The PDK used here is IHP SG13G2 with a modified .lib file: the timing, capacitance and power values were changed, while the .lef, .gds and wire RC files are unchanged. All results below are for the modified .lib, and differ from what the original PDK gives.

`src/rtl/seg_pkg.sv`:
```
// Shared types and default constants for the multiplexed digit scanner.
package seg_pkg;

    typedef enum logic {
        BLANK = 1'b0,
        SHOW  = 1'b1
    } state_t;

    localparam int DEF_NUM_DIGITS   = 4;
    localparam int DEF_SCAN_DIV     = 12000;
    localparam int DEF_BLANK_CYCLES = 16;

    function automatic int max_int(input int a, input int b);
        return (a > b) ? a : b;
    endfunction

endpackage

```
`src/rtl/seg_scan.sv`:
```
// Multiplexed hex-digit scanner with double-buffered display and per-digit dead time.
// Optional leading-zero suppression: define SEG_SCAN_LEADING_ZERO_BLANK_EN.
module seg_scan
    import seg_pkg::*;
#(
    parameter int NUM_DIGITS   = DEF_NUM_DIGITS,
    parameter int SCAN_DIV     = DEF_SCAN_DIV,
    parameter int BLANK_CYCLES = DEF_BLANK_CYCLES
) (
    input  logic                    clk,
    input  logic                    rst_n,
    input  logic [4*NUM_DIGITS-1:0] value_in,
    input  logic                    load,
    output logic [3:0]              bcd_out,
    output logic [NUM_DIGITS-1:0]   digit_en,
    output logic                    frame_done
);

    localparam int CW = $clog2(max_int(SCAN_DIV, BLANK_CYCLES));
    localparam int IW = $clog2(NUM_DIGITS);
    localparam int VW = 4 * NUM_DIGITS;

    localparam logic [CW-1:0]         BLANK_LAST = CW'(BLANK_CYCLES - 1);
    localparam logic [CW-1:0]         SHOW_LAST  = CW'(SCAN_DIV - 1);
    localparam logic [IW-1:0]         IDX_LAST   = IW'(NUM_DIGITS - 1);
    localparam logic [NUM_DIGITS-1:0] DIG_ONE    = NUM_DIGITS'(1);

    state_t                state, state_nxt;
    logic [CW-1:0]         cnt, cnt_nxt;
    logic [IW-1:0]         idx, idx_nxt;
    logic [VW-1:0]         shadow, display, display_nxt;
    logic                  pending, pending_nxt;
    logic                  boundary;
    logic [NUM_DIGITS-1:0] en_nxt;
    logic [3:0]            bcd_nxt;

    always_comb begin
        state_nxt = state;
        cnt_nxt   = cnt + CW'(1);
        idx_nxt   = idx;
        boundary  = 1'b0;
        case (state)
            BLANK: begin
                if (cnt == BLANK_LAST) begin
                    state_nxt = SHOW;
                    cnt_nxt   = '0;
                end
            end
            SHOW: begin
                if (cnt == SHOW_LAST) begin
                    state_nxt = BLANK;
                    cnt_nxt   = '0;
                    if (idx == IDX_LAST) begin
                        idx_nxt  = '0;
                        boundary = 1'b1;
                    end else begin
                        idx_nxt  = idx + IW'(1);
                    end
                end
            end
            default: begin
                state_nxt = BLANK;
                cnt_nxt   = '0;
            end
        endcase
    end

    // Display only swaps at a frame boundary; a load on that same edge re-arms pending.
    always_comb begin
        display_nxt = (boundary && pending) ? shadow : display;
        pending_nxt = load | (pending & ~boundary);
    end

`ifdef SEG_SCAN_LEADING_ZERO_BLANK_EN
    logic [NUM_DIGITS-1:0] lit_mask;

    // A digit stays lit if it or any more-significant digit is non-zero.
    always_comb begin
        logic acc;
        acc      = 1'b0;
        lit_mask = '0;
        for (int i = NUM_DIGITS - 1; i >= 0; i--) begin
            acc         = acc | (|display_nxt[4*i +: 4]);
            lit_mask[i] = acc;
        end
        lit_mask[0] = 1'b1;
    end
`endif

    // Outputs are registered from the next state so they track the current state exactly.
    always_comb begin
        en_nxt  = '0;
        bcd_nxt = 4'h0;
        if (state_nxt == SHOW) begin
            bcd_nxt = display_nxt[{idx_nxt, 2'b00} +: 4];
            en_nxt  = DIG_ONE << idx_nxt;
`ifdef SEG_SCAN_LEADING_ZERO_BLANK_EN
            en_nxt  = en_nxt & lit_mask;
`endif
        end
    end

    always_ff @(posedge clk or negedge rst_n) begin
        if (!rst_n) begin
            state      <= BLANK;
            cnt        <= '0;
            idx        <= '0;
            shadow     <= '0;
            display    <= '0;
            pending    <= 1'b0;
            digit_en   <= '0;
            bcd_out    <= 4'h0;
            frame_done <= 1'b0;
        end else begin
            state      <= state_nxt;
            cnt        <= cnt_nxt;
            idx        <= idx_nxt;
            if (load) begin
                shadow <= value_in;
            end
            display    <= display_nxt;
            pending    <= pending_nxt;
            digit_en   <= en_nxt;
            bcd_out    <= bcd_nxt;
            frame_done <= boundary;
        end
    end

endmodule
```
`config.mk`:
```
export PLATFORM = ihp-sg13g2
export DESIGN_NAME = seg_scan
export DESIGN_NICKNAME = d
export VERILOG_FILES = /design/src/rtl/seg_pkg.sv /design/src/rtl/seg_scan.sv
export SDC_FILE = /design/constraint.sdc
export NUM_CORES = 1
export LEC_CHECK = 0
export BUFFER_PORTS_ARGS = -buffer_cell sg13g2_buf_2
export CORE_MARGIN = 20
export CORE_UTILIZATION = 52
export CTS_CLUSTER_DIAMETER = 60
export DETAILED_ROUTE_END_ITERATION = 8
export GPL_ROUTABILITY_DRIVEN = 0
export LIB_FILES = /design/modified/sg13g2_stdcell_typ_1p20V_25C.lib
export PLACE_DENSITY = 0.8
export SLEW_MARGIN = 0
export SYNTH_ARGS = -nofsm -noshare
export SYNTH_HDL_FRONTEND = slang
export SYNTH_SLANG_ARGS = --single-unit
```
`constraint.sdc`:
```
create_clock -name clk -period 2.1 [get_ports clk]
set_input_delay 0.315 -clock clk [delete_from_list [all_inputs] [get_ports clk]]
set_output_delay 0.315 -clock clk [all_outputs]
set_load 0.03 [all_outputs]
```
`ihp-sg13g2_excerpts/config.mk`:
```
# Excerpt of ihp-sg13g2/config.mk
# The design's config.mk overrides what is set with ?=.
export DONT_USE_CELLS += \
sg13g2_lgcp_1 \
sg13g2_sighold \
sg13g2_slgcp_1 \
sg13g2_dfrbp_2
export CORE_MARGIN ?= 17.5
export PLACE_DENSITY ?= 0.65
export MIN_ROUTING_LAYER    ?= Metal2
export MAX_ROUTING_LAYER    ?= Metal5
```
`ihp-sg13g2_excerpts/tech.lef`:
```
# Excerpt of ihp-sg13g2/lef/sg13g2_tech.lef
LAYER Metal2
  TYPE ROUTING ;
  DIRECTION VERTICAL ;
  PITCH 0.48 ;
  WIDTH 0.20 ;
END Metal2
LAYER Metal3
  TYPE ROUTING ;
  DIRECTION HORIZONTAL ;
  PITCH 0.42 ;
  WIDTH 0.20 ;
END Metal3
LAYER Metal4
  TYPE ROUTING ;
  DIRECTION VERTICAL ;
  PITCH 0.48 ;
  WIDTH 0.20 ;
END Metal4
LAYER Metal5
  TYPE ROUTING ;
  DIRECTION HORIZONTAL ;
  PITCH 0.42 ;
  WIDTH 0.20 ;
END Metal5
# Excerpt of ihp-sg13g2/lef/sg13g2_stdcell.lef
SITE CoreSite
  CLASS CORE ;
  SIZE 0.48 BY 3.78 ;
END CoreSite
```
`ihp-sg13g2_excerpts/setRC.tcl`:
```
# Excerpt of ihp-sg13g2/setRC.tcl
# Resistance in kohm and capacitance in pF, per um of wire. Final timing uses extracted values instead.
set_layer_rc -layer Metal2 -resistance 2.53519E-03 -capacitance 1.69121E-04
set_layer_rc -layer Metal3 -resistance 1.54329E-03 -capacitance 1.82832E-04
set_layer_rc -layer Metal4 -resistance 6.31424E-04 -capacitance 1.66454E-04
set_layer_rc -layer Metal5 -resistance 6.84051E-04 -capacitance 8.57431E-05
set_wire_rc -signal -resistance 2.07259E-03 -capacitance 1.73072E-04
set_wire_rc -clock -resistance 2.48603E-03 -capacitance 1.44812E-04
```
`ihp-sg13g2_excerpts/modified/cells.lib`:
```
/* Modified .lib (not the original IHP SG13G2 values) */
/* Excerpt of the modified library that the flow read. Cells: for some kinds of gate, the type with
   the most instances after synthesis (run 1). Some cells of the worst setup path after layout (run
   1) are included. Delay tables are given for some arcs of that path, cut to the rows and columns
   near its slews and loads. The other tables are samples, cut to their first index points. Other
   cells, attributes and tables are omitted. */
/* /design/modified/sg13g2_stdcell_typ_1p20V_25C.lib (modified) */
library (sg13g2_stdcell_typ_1p20V_25C) {
  delay_model : table_lookup;
  capacitive_load_unit (1,pf);
  leakage_power_unit : "1pW";
  time_unit : "1ns";
  voltage_unit : "1V";
  nom_voltage : 1.2;
  power_lut_template (POWER_7x7ds1) {
    variable_1 : input_transition_time;
    variable_2 : total_output_net_capacitance;
  }
  lu_table_template (TIMING_DELAY_7x7ds1) {
    variable_1 : input_net_transition;
    variable_2 : total_output_net_capacitance;
  }
  power_lut_template (passive_POWER_7x1ds1) {
    variable_1 : input_transition_time;
  }
  cell (sg13g2_a21oi_1) {
    area : 9.072;
    cell_leakage_power : 127.069;
    pin (Y) {
      direction : "output";
      function : "!((A1*A2)+B1)";
      timing () {
        related_pin : "A1";
        timing_sense : negative_unate;
        timing_type : combinational;
        cell_fall (TIMING_DELAY_7x7ds1) {
          index_1 ("0.174, 0.3294, 0.6408");
          index_2 ("0.001, 0.0234");
          values ( \
            "0.165915, 0.407281", \
            "0.214159, 0.519046", \
            "0.2815, 0.685803" \
          );
        }
      }
    }
    pin (A1) {
      direction : "input";
      capacitance : 0.00274267;
    }
    pin (A2) {
      direction : "input";
      capacitance : 0.00277504;
    }
    pin (B1) {
      direction : "input";
      capacitance : 0.00261924;
    }
  }
  cell (sg13g2_and3_1) {
    area : 12.7008;
    cell_leakage_power : 187.727;
    pin (X) {
      direction : "output";
      function : "(A*B*C)";
    }
    pin (A) {
      direction : "input";
      capacitance : 0.00200322;
    }
    pin (B) {
      direction : "input";
      capacitance : 0.00198638;
    }
    pin (C) {
      direction : "input";
      capacitance : 0.00199276;
    }
  }
  cell (sg13g2_and4_1) {
    area : 14.5152;
    pin (X) {
      direction : "output";
      function : "(A*B*C*D)";
      timing () {
        related_pin : "D";
        timing_sense : positive_unate;
        timing_type : combinational;
        cell_rise (TIMING_DELAY_7x7ds1) {
          index_1 ("0.0186, 0.0966");
          index_2 ("0.001, 0.0234, 0.039");
          values ( \
            "0.22766, 0.362699, 0.436908", \
            "0.273219, 0.408882, 0.482884" \
          );
        }
      }
    }
    pin (A) {
      direction : "input";
      capacitance : 0.00187212;
    }
    pin (B) {
      direction : "input";
      capacitance : 0.00197167;
    }
    pin (C) {
      direction : "input";
      capacitance : 0.00196804;
    }
    pin (D) {
      direction : "input";
      capacitance : 0.00197433;
    }
  }
  cell (sg13g2_buf_1) {
    area : 7.2576;
    cell_leakage_power : 100.388;
    pin (X) {
      direction : "output";
      function : "A";
      timing () {
        related_pin : "A";
        timing_sense : positive_unate;
        timing_type : combinational;
        cell_rise (TIMING_DELAY_7x7ds1) {
          index_1 ("0.0186, 0.0966");
          index_2 ("0.001, 0.0234");
          values ( \
            "0.100396, 0.232936", \
            "0.167608, 0.301441" \
          );
        }
      }
    }
    pin (A) {
      direction : "input";
      capacitance : 0.00228602;
    }
  }
  cell (sg13g2_dfrbpq_1) {
    area : 48.9888;
    cell_leakage_power : 673.881;
    pin (Q) {
      direction : "output";
      function : "IQ";
    }
    pin (CLK) {
      direction : "input";
      capacitance : 0.0025758;
      internal_power () {
        rise_power (passive_POWER_7x1ds1) {
          index_1 ("0.0186, 0.0966");
          values ( \
            "0.0107154, 0.0103407" \
          );
        }
      }
    }
    pin (D) {
      direction : "input";
      capacitance : 0.00132025;
    }
    pin (RESET_B) {
      direction : "input";
      capacitance : 0.00473059;
    }
    ff (IQ,IQN) {
      clear : "RESET_B'";
      clocked_on : "CLK";
      next_state : "D";
    }
  }
  cell (sg13g2_dfrbpq_2) {
    area : 50.8032;
    pin (Q) {
      direction : "output";
      function : "IQ";
      timing () {
        related_pin : "CLK";
        timing_sense : non_unate;
        timing_type : rising_edge;
        cell_rise (TIMING_DELAY_7x7ds1) {
          index_1 ("0.0186, 0.0966");
          index_2 ("0.001, 0.0468");
          values ( \
            "0.194276, 0.277524", \
            "0.237832, 0.321071" \
          );
        }
      }
    }
    pin (CLK) {
      direction : "input";
      capacitance : 0.00258453;
    }
    pin (D) {
      direction : "input";
      capacitance : 0.00132365;
    }
    pin (RESET_B) {
      direction : "input";
      capacitance : 0.00477157;
    }
    ff (IQ,IQN) {
      clear : "RESET_B'";
      clocked_on : "CLK";
      next_state : "D";
    }
  }
  cell (sg13g2_inv_1) {
    area : 5.4432;
    cell_leakage_power : 77.4939;
    pin (Y) {
      direction : "output";
      function : "!(A)";
      timing () {
        related_pin : "A";
        timing_sense : negative_unate;
        timing_type : combinational;
        cell_rise (TIMING_DELAY_7x7ds1) {
          index_1 ("0.0186, 0.0966, 0.174");
          index_2 ("0.001, 0.0234, 0.039");
          values ( \
            "0.0308471, 0.127345, 0.192206", \
            "0.0597501, 0.191068, 0.258513", \
            "0.074189, 0.241545, 0.316856" \
          );
        }
      }
    }
    pin (A) {
      direction : "input";
      capacitance : 0.00255203;
    }
  }
  cell (sg13g2_mux2_1) {
    area : 18.144;
    cell_leakage_power : 192.144;
    pin (X) {
      direction : "output";
      function : "(!S*A0)+(S*A1)";
      timing () {
        related_pin : "A0";
        timing_sense : positive_unate;
        timing_type : combinational;
        cell_rise (TIMING_DELAY_7x7ds1) {
          index_1 ("0.0186, 0.0966, 0.174");
          index_2 ("0.001, 0.0234");
          values ( \
            "0.130641, 0.247419", \
            "0.189366, 0.306694", \
            "0.229328, 0.348133" \
          );
        }
      }
      internal_power () {
        related_pin : "S";
        rise_power (POWER_7x7ds1) {
          index_1 ("0.0186, 0.0966");
          index_2 ("0.001, 0.0234, 0.039");
          values ( \
            "0.00753372, 0.00784962, 0.00787244", \
            "0.00745791, 0.00775779, 0.00780626" \
          );
        }
      }
    }
    pin (A0) {
      direction : "input";
      capacitance : 0.00275274;
    }
    pin (A1) {
      direction : "input";
      capacitance : 0.00285576;
    }
    pin (S) {
      direction : "input";
      capacitance : 0.00499981;
    }
  }
  cell (sg13g2_nand2_1) {
    area : 7.2576;
    cell_leakage_power : 98.3072;
    pin (Y) {
      direction : "output";
      function : "!(A*B)";
    }
    pin (A) {
      direction : "input";
      capacitance : 0.00271277;
    }
    pin (B) {
      direction : "input";
      capacitance : 0.00279943;
    }
  }
  cell (sg13g2_nand2_2) {
    area : 10.8864;
    pin (Y) {
      direction : "output";
      function : "!(A*B)";
      timing () {
        related_pin : "A";
        timing_sense : negative_unate;
        timing_type : combinational;
        cell_fall (TIMING_DELAY_7x7ds1) {
          index_1 ("0.0966, 0.174, 0.3294");
          index_2 ("0.001, 0.0468, 0.078");
          values ( \
            "0.0764028, 0.266719, 0.37239", \
            "0.0949213, 0.323174, 0.435326", \
            "0.119847, 0.411995, 0.543102" \
          );
        }
      }
    }
    pin (A) {
      direction : "input";
      capacitance : 0.00525612;
    }
    pin (B) {
      direction : "input";
      capacitance : 0.00537034;
    }
  }
  cell (sg13g2_nor2_1) {
    area : 7.2576;
    cell_leakage_power : 60.5342;
    pin (Y) {
      direction : "output";
      function : "!(A+B)";
      internal_power () {
        related_pin : "B";
        rise_power (POWER_7x7ds1) {
          index_1 ("0.0186, 0.0966, 0.174");
          index_2 ("0.001, 0.0234");
          values ( \
            "0.00126675, 0.00150368", \
            "0.00121944, 0.00136004", \
            "0.00130683, 0.0013475" \
          );
        }
      }
    }
    pin (A) {
      direction : "input";
      capacitance : 0.0022501;
    }
    pin (B) {
      direction : "input";
      capacitance : 0.0021601;
    }
  }
  cell (sg13g2_nor4_2) {
    area : 21.7728;
    pin (Y) {
      direction : "output";
      function : "!(A+B+C+D)";
      timing () {
        related_pin : "B";
        timing_sense : negative_unate;
        timing_type : combinational;
        cell_rise (TIMING_DELAY_7x7ds1) {
          index_1 ("0.0186, 0.0966, 0.174");
          index_2 ("0.001, 0.0468");
          values ( \
            "0.148963, 0.533693", \
            "0.184481, 0.571071", \
            "0.207598, 0.600799" \
          );
        }
      }
    }
    pin (A) {
      direction : "input";
      capacitance : 0.00426157;
    }
    pin (B) {
      direction : "input";
      capacitance : 0.0042307;
    }
    pin (C) {
      direction : "input";
      capacitance : 0.00419732;
    }
    pin (D) {
      direction : "input";
      capacitance : 0.00409514;
    }
  }
  cell (sg13g2_o21ai_1) {
    area : 9.072;
    cell_leakage_power : 145.636;
    pin (Y) {
      direction : "output";
      function : "!((A1+A2)*B1)";
      timing () {
        related_pin : "A1";
        timing_sense : negative_unate;
        timing_type : combinational;
        cell_rise (TIMING_DELAY_7x7ds1) {
          index_1 ("0.0186, 0.0966, 0.174");
          index_2 ("0.001, 0.0234, 0.039");
          values ( \
            "0.078873, 0.26388, 0.390561", \
            "0.112511, 0.302118, 0.429133", \
            "0.134383, 0.334843, 0.462323" \
          );
        }
      }
    }
    pin (A1) {
      direction : "input";
      capacitance : 0.00310183;
    }
    pin (A2) {
      direction : "input";
      capacitance : 0.00307335;
    }
    pin (B1) {
      direction : "input";
      capacitance : 0.00295286;
    }
  }
  cell (sg13g2_or3_1) {
    area : 12.7008;
    cell_leakage_power : 85.3461;
    pin (X) {
      direction : "output";
      function : "(A+B+C)";
      timing () {
        related_pin : "A";
        timing_sense : positive_unate;
        timing_type : combinational;
        cell_rise (TIMING_DELAY_7x7ds1) {
          index_1 ("0.0186, 0.0966, 0.174");
          index_2 ("0.001, 0.0234");
          values ( \
            "0.113619, 0.232667", \
            "0.185578, 0.30532", \
            "0.234501, 0.356164" \
          );
        }
      }
    }
    pin (A) {
      direction : "input";
      capacitance : 0.0022051;
    }
    pin (B) {
      direction : "input";
      capacitance : 0.00214849;
    }
    pin (C) {
      direction : "input";
      capacitance : 0.00204262;
    }
  }
  cell (sg13g2_xnor2_1) {
    area : 14.5152;
    cell_leakage_power : 202.558;
    pin (Y) {
      direction : "output";
      function : "!(A^B)";
      timing () {
        related_pin : "A";
        timing_sense : non_unate;
        timing_type : combinational;
        cell_fall (TIMING_DELAY_7x7ds1) {
          index_1 ("0.174, 0.3294");
          index_2 ("0.001, 0.0234, 0.039");
          values ( \
            "0.193802, 0.429062, 0.566052", \
            "0.246204, 0.535649, 0.688313" \
          );
        }
      }
    }
    pin (A) {
      direction : "input";
      capacitance : 0.00489096;
    }
    pin (B) {
      direction : "input";
      capacitance : 0.00442683;
    }
  }
}
```
Results with the modified .lib:
; ---- Yosys cells after proc, flatten, opt, wreduce, memory -nomap -nowiden
; Cells that the tools add are included.
[totals]
register_bits = 59
output_inout_bits = 9
wordCells = 36
[op_classes]
add_sub_neg = 2
eq_ne = 3
shifts = 2
muxes = 15
bitwise = 4
n_reduce_logical = 1
[ops]
columns = cell, n
row1 = $mux W14, 2
row2 = $pmux W14 S2, 1
row3 = $mux W16, 1
row4 = $shiftx A16 B5 Y4, 1
row5 = $add A14 B1 Y14 const B, 1
row6 = $eq A14 B14 Y1 const B, 1
row7 = $eq A14 B4 Y1 const B, 1
row8 = $mux W4, 2
row9 = $mux W2, 3
row10 = $mux W1, 5
row11 = $shl A1 B2 Y4 const A, 1
row12 = $add A2 B1 Y2 const B, 1
row13 = $eq A2 B2 Y1 const B, 1
row14 = $not A1 Y1, 2
row15 = $pmux W1 S2, 1
row16 = $and A1 B1 Y1, 1
row17 = $logic_and A1 B1 Y1, 1
row18 = $or A1 B1 Y1, 1

; ---- Longest topological paths before layout
; Gate-level depths: netlist (run 1).
[logic_depth]
depth_word = 8
depth_mapped = 8
mapped_depth_nobuf = 6

; ---- Worst setup path after synthesis (run 1)
; Ideal clock, no wire load.
[synth_timing]
kind = register -> register
from = register cnt[1]
to = register display[9]
setup_ps = 144
arrival_time_ps = 2150
required_ps = 1956
setup_slack_ps = -194
path_stages_with_launch = 9
n_path_buf = 3
synth_period_minus_slack_ps = 2294
path_cell_list = dfrbpq_1 > and4_1 > buf_8 > nand2_2 > nor4_2 > nand4_1 > buf_4 > buf_8 > mux2_1
[synth_via]
elab_chain_len = 5
[synth_lines]
columns = item, line_no
row1 = "start, declared", seg_scan.sv:29  ; logic [CW-1:0] cnt, cnt_nxt;
row2 = "start signal, assigned", seg_scan.sv:116  ; cnt <= cnt_nxt;
row3 = $eq A14 B14 Y1, seg_scan.sv:50  ; if (cnt == SHOW_LAST) begin
row4 = $mux W1, seg_scan.sv:50
row5 = $mux W1, seg_scan.sv:42  ; case (state)
row6 = $logic_and A1 B1 Y1, seg_scan.sv:70  ; display_nxt = (boundary && pending) ? shadow : display;
row7 = $mux W16, seg_scan.sv:70
row8 = named net display_nxt[9], seg_scan.sv:31  ; logic [VW-1:0] shadow, display, display_nxt;
row9 = "end signal, assigned", seg_scan.sv:121  ; display <= display_nxt;
row10 = "end, declared", seg_scan.sv:31
; The timed path passes the listed nets, and every way through them passes these cells.
; A chain may end at the register's enable or synchronous reset.

; ---- Worst setup path in the final report (run 1)
[layout_timing]
from = register cnt[1]
to = register bcd_out[1]
[layout_via]
word_cells_on_any_way = 13
[layout_lines]
columns = item, line_no
row1 = $eq A14 B14 Y1, seg_scan.sv:50
row2 = $mux W2, seg_scan.sv:50
row3 = $mux W2, seg_scan.sv:42
row4 = named net idx_nxt[0], seg_scan.sv:30  ; logic [IW-1:0] idx, idx_nxt;
row5 = $shiftx A16 B5 Y4, seg_scan.sv:95  ; bcd_nxt = display_nxt[{idx_nxt, 2'b00} +: 4];
row6 = $mux W4, seg_scan.sv:94  ; if (state_nxt == SHOW) begin
row7 = named net bcd_nxt[1], seg_scan.sv:35  ; logic [3:0] bcd_nxt;
row8 = "end signal, assigned", seg_scan.sv:124  ; bcd_out <= bcd_nxt;
row9 = "end, declared", seg_scan.sv:14  ; output logic [3:0] bcd_out,
; The timed path passes the listed nets, and every way through them passes these cells.

; ---- Use of the excerpt's cells after synthesis (run 1)
[synth_cell_usage]
columns = cell_type, n, total_area_um2
row1 = dfrbpq_1, 59, 2890.3
row2 = mux2_1, 38, 689.5
row3 = nor2_1, 15, 108.9
row4 = nand2_1, 10, 72.6
row5 = inv_1, 9, 49.0
row6 = a21oi_1, 8, 72.6
row7 = xnor2_1, 7, 101.6
row8 = and3_1, 7, 88.9
row9 = o21ai_1, 7, 63.5
row10 = buf_1, 6, 43.5
row11 = nor4_2, 1, 21.8
row12 = and4_1, 1, 14.5
row13 = or3_1, 1, 12.7
row14 = nand2_2, 1, 10.9
row15 = types not in the excerpt (13), 43, 489.9
row16 = all cells, 213, 4730.1

; ---- Worst setup path after layout (run 1), arc by arc
; Loads are pin plus wire capacitance. Wire resistance can move a delay away from a plain table lookup.
[layout_path_start]
kind = register -> register
launch_clk_at_ns = 0.7428
[layout_path_arcs]
columns = cell_type, pins, edge_in_out, wire_delay_in_ns, in_slew_ns, load_pF, arc_delay_ns, out_arrival_ns
row1 = dfrbpq_2, CLK->Q, rise->rise, 0.0000, 0.0777, 0.0064, 0.2372, 0.9799
row2 = and4_1, D->X, rise->rise, 0.0000, 0.0333, 0.0099, 0.2900, 1.2699
row3 = nand2_2, A->Y, rise->fall, 0.0001, 0.1031, 0.0089, 0.1112, 1.3813
row4 = nor4_2, B->Y, fall->rise, 0.0001, 0.0806, 0.0183, 0.3227, 1.7040
row5 = xnor2_1, A->Y, rise->fall, 0.0002, 0.3023, 0.0186, 0.4573, 2.1616
row6 = a221oi_1, B1->Y, fall->rise, 0.0002, 0.3196, 0.0045, 0.3892, 2.5510
row7 = a21oi_1, A1->Y, rise->fall, 0.0001, 0.2722, 0.0043, 0.2382, 2.7893
[layout_capture]
arrival_time_ns = 2.7893
required_ns = 2.6513
setup_slack_ns = -0.1380

Results with the modified .lib:
==> flow_summary.toml, run 1 <==
[worst_setup_path]
critPathRequiredTime_ns = 2.65
critPathMaxFanout = 4
critical_path.top_delay_family = "simple AND/OR/NAND/NOR gates"
path_cells = "and4_1 > nand2_2 > nor4_2 > xnor2_1 > a221oi_1 > a21oi_1"
cp_slowest_stage_delay_ns = 0.46
cp.arrival_ns = 2.79
cp-end-kind = "register"
critPathSlowestCell = "xnor2_1"
cp-start-kind = "register"
path_class = "register to register"
cp_num_buf_inv = 0

[placed_design]
dpl_worst_slack_ns = -0.1009
dp_hpwl_mm = 5.232
dp_cells = 282
io_buffers = 27

[floorplan]
start_util_pct = 54.86
io_pins = 28
die_area_um2 = 18330
tap_cells = 0
rows = 24
die_h_um = 135.4
chipWidth_um = 135.4
core_area_um2 = 8622

[global_routing]
grt_usage_pct = 6.117
grt_pass1_wl_mm = 11.88
grt_max_degree = 17
first_global_vias = 1957
grt_overflow = 0
antenna_found_initial = 0

[synth]
synth.ff_latch_count = 59
synth_top_area_share_pct = 61.10
ys_seq_area_share_pct = 61.10
synth_area_leader_cell = "dfrbpq_1"
syn_inst = 213
netlist_area_um2 = 4730
synth_area_leaders = "dfrbpq_1 61%, mux2_1 15%, nor2_1 2.3%"
ys_types = 27
ys_warn_count = 1
avgSynthCellArea_um2 = 22.21
synthesis.nets = 232

[cts]
cts_tree = "done"
clk_path_buf_depth = 2
numCtsBuffers = 17
cts_root_buf = "buf_4"
worstSkewPairLatency_ns = 0.75
htreeDepth = 4
clock-sinks = 59
clk_pin_slew_worst_paths_ns = 0.08

[sta]
drv_fanout = 1
slew-limit-headroom_pct = 80.49
setup_slack_ns = -0.1380
finalClockSkew_ns = 0.006712
period_share_pct = 106.6
worst_pin_slew_ns = 0.4892
whs_ns = 0.3566
hold_viol_final = 0
drv_slew = 0
rsz0062_at_grt = "true"
max_freq_mhz = 446.8
setup_viol = 26
fin_crit_ns = 2.238
tns_ns = -1.811

[routing]
drt_wl_total_mm = 7.407
wl_per_cell_um = 21.91
route.vias.total = 1828
detail-route-antenna-nets = 0
drt-pass1-iter-count = 4
via_per_inst = 5.408
drc = 0
drtIter0Drc = 83

[status]
violations = "fanout limit, setup timing"
status = "finished with violations"

[power]
power.total_mw = 2.577
vdd_drop_max_uv = 3524
powerDensity_nw_per_um2 = 415.0
leakagePower_nw = 176.6

[cells_and_area]
areaGrowthSynthToFinish_pct = 31.26
fin_cells = 338
mostFrequentLayoutCells = "58 x dfrbpq_1, 57 x buf_1, 38 x mux2_1"
layout_commonest_cell = "dfrbpq_1"
fillerInstances = 351
n_antenna_cell = 0
nNetsFinal = 344
drive_gt1_share_pct = 19.53

[flow_run]
maxCapViolCount = 0

[hold_path]
hp-class = "input pin to register"
==> cell families (layout without fill, tap and decap cells) <==
kind of cell | count (synthesis) | after routing | share of synthesized area (%)
multiplexers | 38 | 38 | 14.58
flip-flops | 59 | 59 | 61.10
AND/OR/NAND/NOR | 66 | 66 | 13.00
XOR/XNOR | 13 | 13 | 3.989
AO/OA/AOI/OAI | 19 | 19 | 4.066
buffers and inverters | 18 | 143 | 3.260
==> through the flow <==
stage / cell area, um^2 / utilization, %
after global routing: 6209 / 72.01
after detailed placement: 5296 / 61.43
final: 6209 / 72.01
after CTS: 6154 / 71.38
after floorplan: 4756 / -
after global placement: 5296 / 61.43
==> worst min-delay path, stage by stage <==
cell,delay [ns]
buf_2,0.16
buf_2,0.32
mux2_1,0.23
==> worst paths after layout <==
check / startpoint / to / slack (ns) / cells past startpoint
max in group asynchronous: rst_n / digit_en[0]$_DFF_PN0_ / 0.67 / 4
min: load / shadow[12]$_DFFE_PN0P_ / 0.36 / 3
max: cnt[1]$_DFF_PN0_ / bcd_out[1]$_DFF_PN0_ / -0.14 / 6
min reg2reg: shadow[12]$_DFFE_PN0P_ / shadow[12]$_DFFE_PN0P_ / 0.45 / 1
min in group asynchronous: rst_n / shadow[9]$_DFFE_PN0P_ / 0.73 / 2
max reg2reg: cnt[1]$_DFF_PN0_ / bcd_out[1]$_DFF_PN0_ / -0.14 / 6
==> synth_stat cells <==
library cell,n
or2_1,1
buf_8,2
a21o_1,1
and2_1,4
buf_1,6
or3_1,1
nor4_1,1
xnor2_1,7
xor2_1,6
mux2_1,38
nand2b_1,1
nand3_1,9
a21oi_1,8
dfrbpq_1,59
nor2b_1,1
nor4_2,1
nor3_1,7
nand2_2,1
and4_1,1
a221oi_1,3
o21ai_1,7
and3_1,7
nor2_1,15
inv_1,9
nand2_1,10
nand4_1,6
buf_4,1
==> per-layer routing <==
| metal | wire (um) | global-route usage (%) | vias to the layer above |
|---|---|---|---|
| Metal1 | - | - | 1040 |
| Metal2 | 4138 | 16.00 | 770 |
| Metal3 | 3206 | 9.300 | 18 |
| Metal4 | 61 | 0 | 0 |
| Metal5 | 0 | 0 | - |
==> area by class of cell <==
class                      instances  area [um^2]  area share [%]
sequential                        59         2892           46.58
multi-input combinational        136         1707           27.50
timing repair buffer             102         1051           16.92
clock buffer                      32        509.8           8.212
inverter                           9        48.99          0.7890
==> repair_timing <==
item	4_1_cts	5_1_grt
hold buffers	19	0
resized for setup	4	6
hold endpoints to repair	18	0
endpoints found under the setup margin	23	33
pin swaps	10	13
setup buffers	1	6
==> flip-flops by register name, summed over array words and instances (netlist names) <==
| register | flops |
|---|---|
| pending | 1 |
| state | 1 |
| display | 16 |
| bcd_out | 4 |
| frame_done | 1 |
| digit_en | 4 |
| shadow | 16 |
| cnt | 14 |
| idx | 2 |
==> where the power goes <==
group          switching (mW)  internal [mW]
Combinational          0.0269         0.0505
Clock                   0.315          0.706
Sequential             0.0125           1.47
Power figures use the tool's default switching activity.
==> inputs of run 2 (changes only) <==
CORE_UTILIZATION = 60   (was 52)
PLACE_DENSITY = 0.87   (was 0.8)
clock period = 2.8 ns   (was 2.1 ns; I/O delays follow)
Results with the modified .lib:
==> run 2 against run 1 <==
Compared with the run above: the flow finishes with violations (fanout limit); worst hold slack lost 0.25 ns; clock-buffer cell count down 10; highest routed layer unchanged; total power is 27% lower; sequential share of layout area up 3.3 points; clock skew about the same; sequential cell count unchanged; setup slack improved by 0.37 ns; first-iteration DRC count down 30%; non-clock buffer count decreased by 34; global-route usage increased by 0.52 points; core utilization is 6.9 points higher.
==> flow_summary.toml, run 2 (synthesis gave the netlist of run 1 again) <==
[worst_setup_path]
cp-start-kind = "register"
cp-endpoint = "display[11]$_DFF_PN0_"
critPathSlowestCell = "nand4_1"
critPathRequiredTime_ns = 3.41
path_cells = "nor3_1 > nand2_1 > nor4_2 > nand4_1 > buf_1 > mux2_1"
path_class = "register to register"
critPathMaxFanout = 5
worstReg2RegEnd = "display[11]$_DFF_PN0_"
reg2reg_setup_slack_ns = 0.23
cp.arrival_ns = 3.17
r2r_start = "cnt[5]$_DFF_PN0_"
cp_slowest_stage_delay_ns = 0.58
cp-end-kind = "register"
r2r_cells = 6
critPathLaunch = "cnt[5]$_DFF_PN0_"

[placed_design]
dpl_worst_slack_ns = 0.3364
dp_hpwl_mm = 5.085
io_buffers = 27

[sta]
hold_viol_final = 0
fin_crit_ns = 2.565
period_share_pct = 91.62
tns_ns = 0
slew-limit-headroom_pct = 80.23
drv_slew = 0
drv_fanout = 1
worst_pin_slew_ns = 0.4958
setup_viol = 0
max_freq_mhz = 389.8
finalClockSkew_ns = 0.006215
setup_slack_ns = 0.2347
rsz0062_at_grt = "false"

[status]
status = "finished with violations"
violations = "fanout limit"

[cells_and_area]
mostFrequentLayoutCells = "59 x dfrbpq_1, 38 x mux2_1, 35 x buf_2"
drive_gt1_share_pct = 19.05
top_regs = "display x16, shadow x16, cnt x14"
areaGrowthSynthToFinish_pct = 22.55
layout_commonest_cell = "dfrbpq_1"
nNetsFinal = 310
n_antenna_cell = 0

[routing]
wl_metal4_um = 200
detail-route-antenna-nets = 0
route.metal3.wl_mm = 3.152
drt-pass1-iter-count = 4
wl_per_cell_um = 24.46
top_layer = "Metal4"
drt_wl_total_mm = 7.191
drt-metal2-wl_mm = 3.838
route.vias.total = 1754
via_per_inst = 5.966
drtIter0Drc = 58
drc = 0

[floorplan]
die_area_um2 = 16590
chipWidth_um = 128.8
start_util_pct = 64.40
die_h_um = 128.8
io_pins = 28
tap_cells = 0
rows = 22
core_area_um2 = 7345

[power]
leakagePower_nw = 134.4
internal_power_mw = 1.623
clockPowerShare_pct = 38.2
powerDensity_nw_per_um2 = 324.4
p_comb_share_pct = 2.8
power.total_mw = 1.880
p_seq_share_pct = 59.0
swShare_pct = 13.67
vdd_drop_max_uv = 2679
net-switching-power_mw = 0.2570

[cts]
cts_root_buf = "buf_4"
clock-sinks = 59
numCtsBuffers = 17
htreeDepth = 4
worstSkewPairLatency_ns = 0.75
clk_pin_slew_worst_paths_ns = 0.08
clk_path_buf_depth = 2
cts_tree = "done"

[global_routing]
grt_usage_pct = 6.638
grt_pass1_wl_mm = 11.65
first_global_vias = 1883
grt_overflow = 0
antenna_found_initial = 0
grt_max_degree = 17

[flow_run]
maxCapViolCount = 0

[hold_path]
hold_depth = 2
hp-class = "input pin to register"
-- run 2: worst min-delay path by stage --
stage	startpoint	end	slack [ns]
after floorplan	cnt[0]$_DFF_PN0_	cnt[0]$_DFF_PN0_	0.34
after global placement	cnt[0]$_DFF_PN0_	cnt[0]$_DFF_PN0_	0.36
after detailed placement	cnt[0]$_DFF_PN0_	cnt[0]$_DFF_PN0_	0.37
after CTS	value_in[13]	shadow[13]$_DFFE_PN0P_	0.01
after global routing	load	shadow[0]$_DFFE_PN0P_	0.06
final	load	shadow[1]$_DFFE_PN0P_	0.11
-- run 2: worst max-delay path, delay by kind of cell, from the launching register on --
family                 cells  cell delay [ns]
buffers and inverters      1             0.45
DFF                        1             0.27
muxes                      1             0.29
and+or+nand+nor            4             1.42
-- run 2: layout make-up --
type / instances / area, um^2
fillers: 253 / 1548
inverters: 9 / 48.99
repair buffers: 68 / 734.8
multi-input cells: 136 / 1686
flip-flops and latches: 59 / 2890
clock buffers: 22 / 437.3
-- run 2: metal layers --
metal   GRT usage (%)  vias to the layer above
Metal4         0.3162                        0
Metal3          10.37                       33
Metal5              0                        -
Metal1              -                      955
Metal2          16.64                      766
-- run 2: power by group through the flow --
stage	combinational, mW	clock (mW)	sequential (mW)
after global routing	0.0582	0.769	1.11
after floorplan	0.0153	0	1.13
after detailed placement	0.0382	0	1.13
after CTS	0.0513	0.733	1.11
final	0.0533	0.719	1.11
after global placement	0.0368	0	1.13
-- run 2: repair_timing --
item,in CTS,in global routing
endpoints found under the hold margin,16,2
hold buffers,15,2
setup buffers,0,0
endpoints found under the setup margin,0,1
resized for setup,0,1
-- run 2: stage by stage --
step                      util, %  hold slack, ns  std cells  cell area (um^2)
after detailed placement    69.00          0.3698        255              5068
final                       78.93          0.1108        294              5797
after global placement      69.00          0.3583        255              5068
after global routing        78.93         0.05537        294              5797
after floorplan                 -          0.3393        213              4730
after CTS                   78.29         0.01303        292              5750
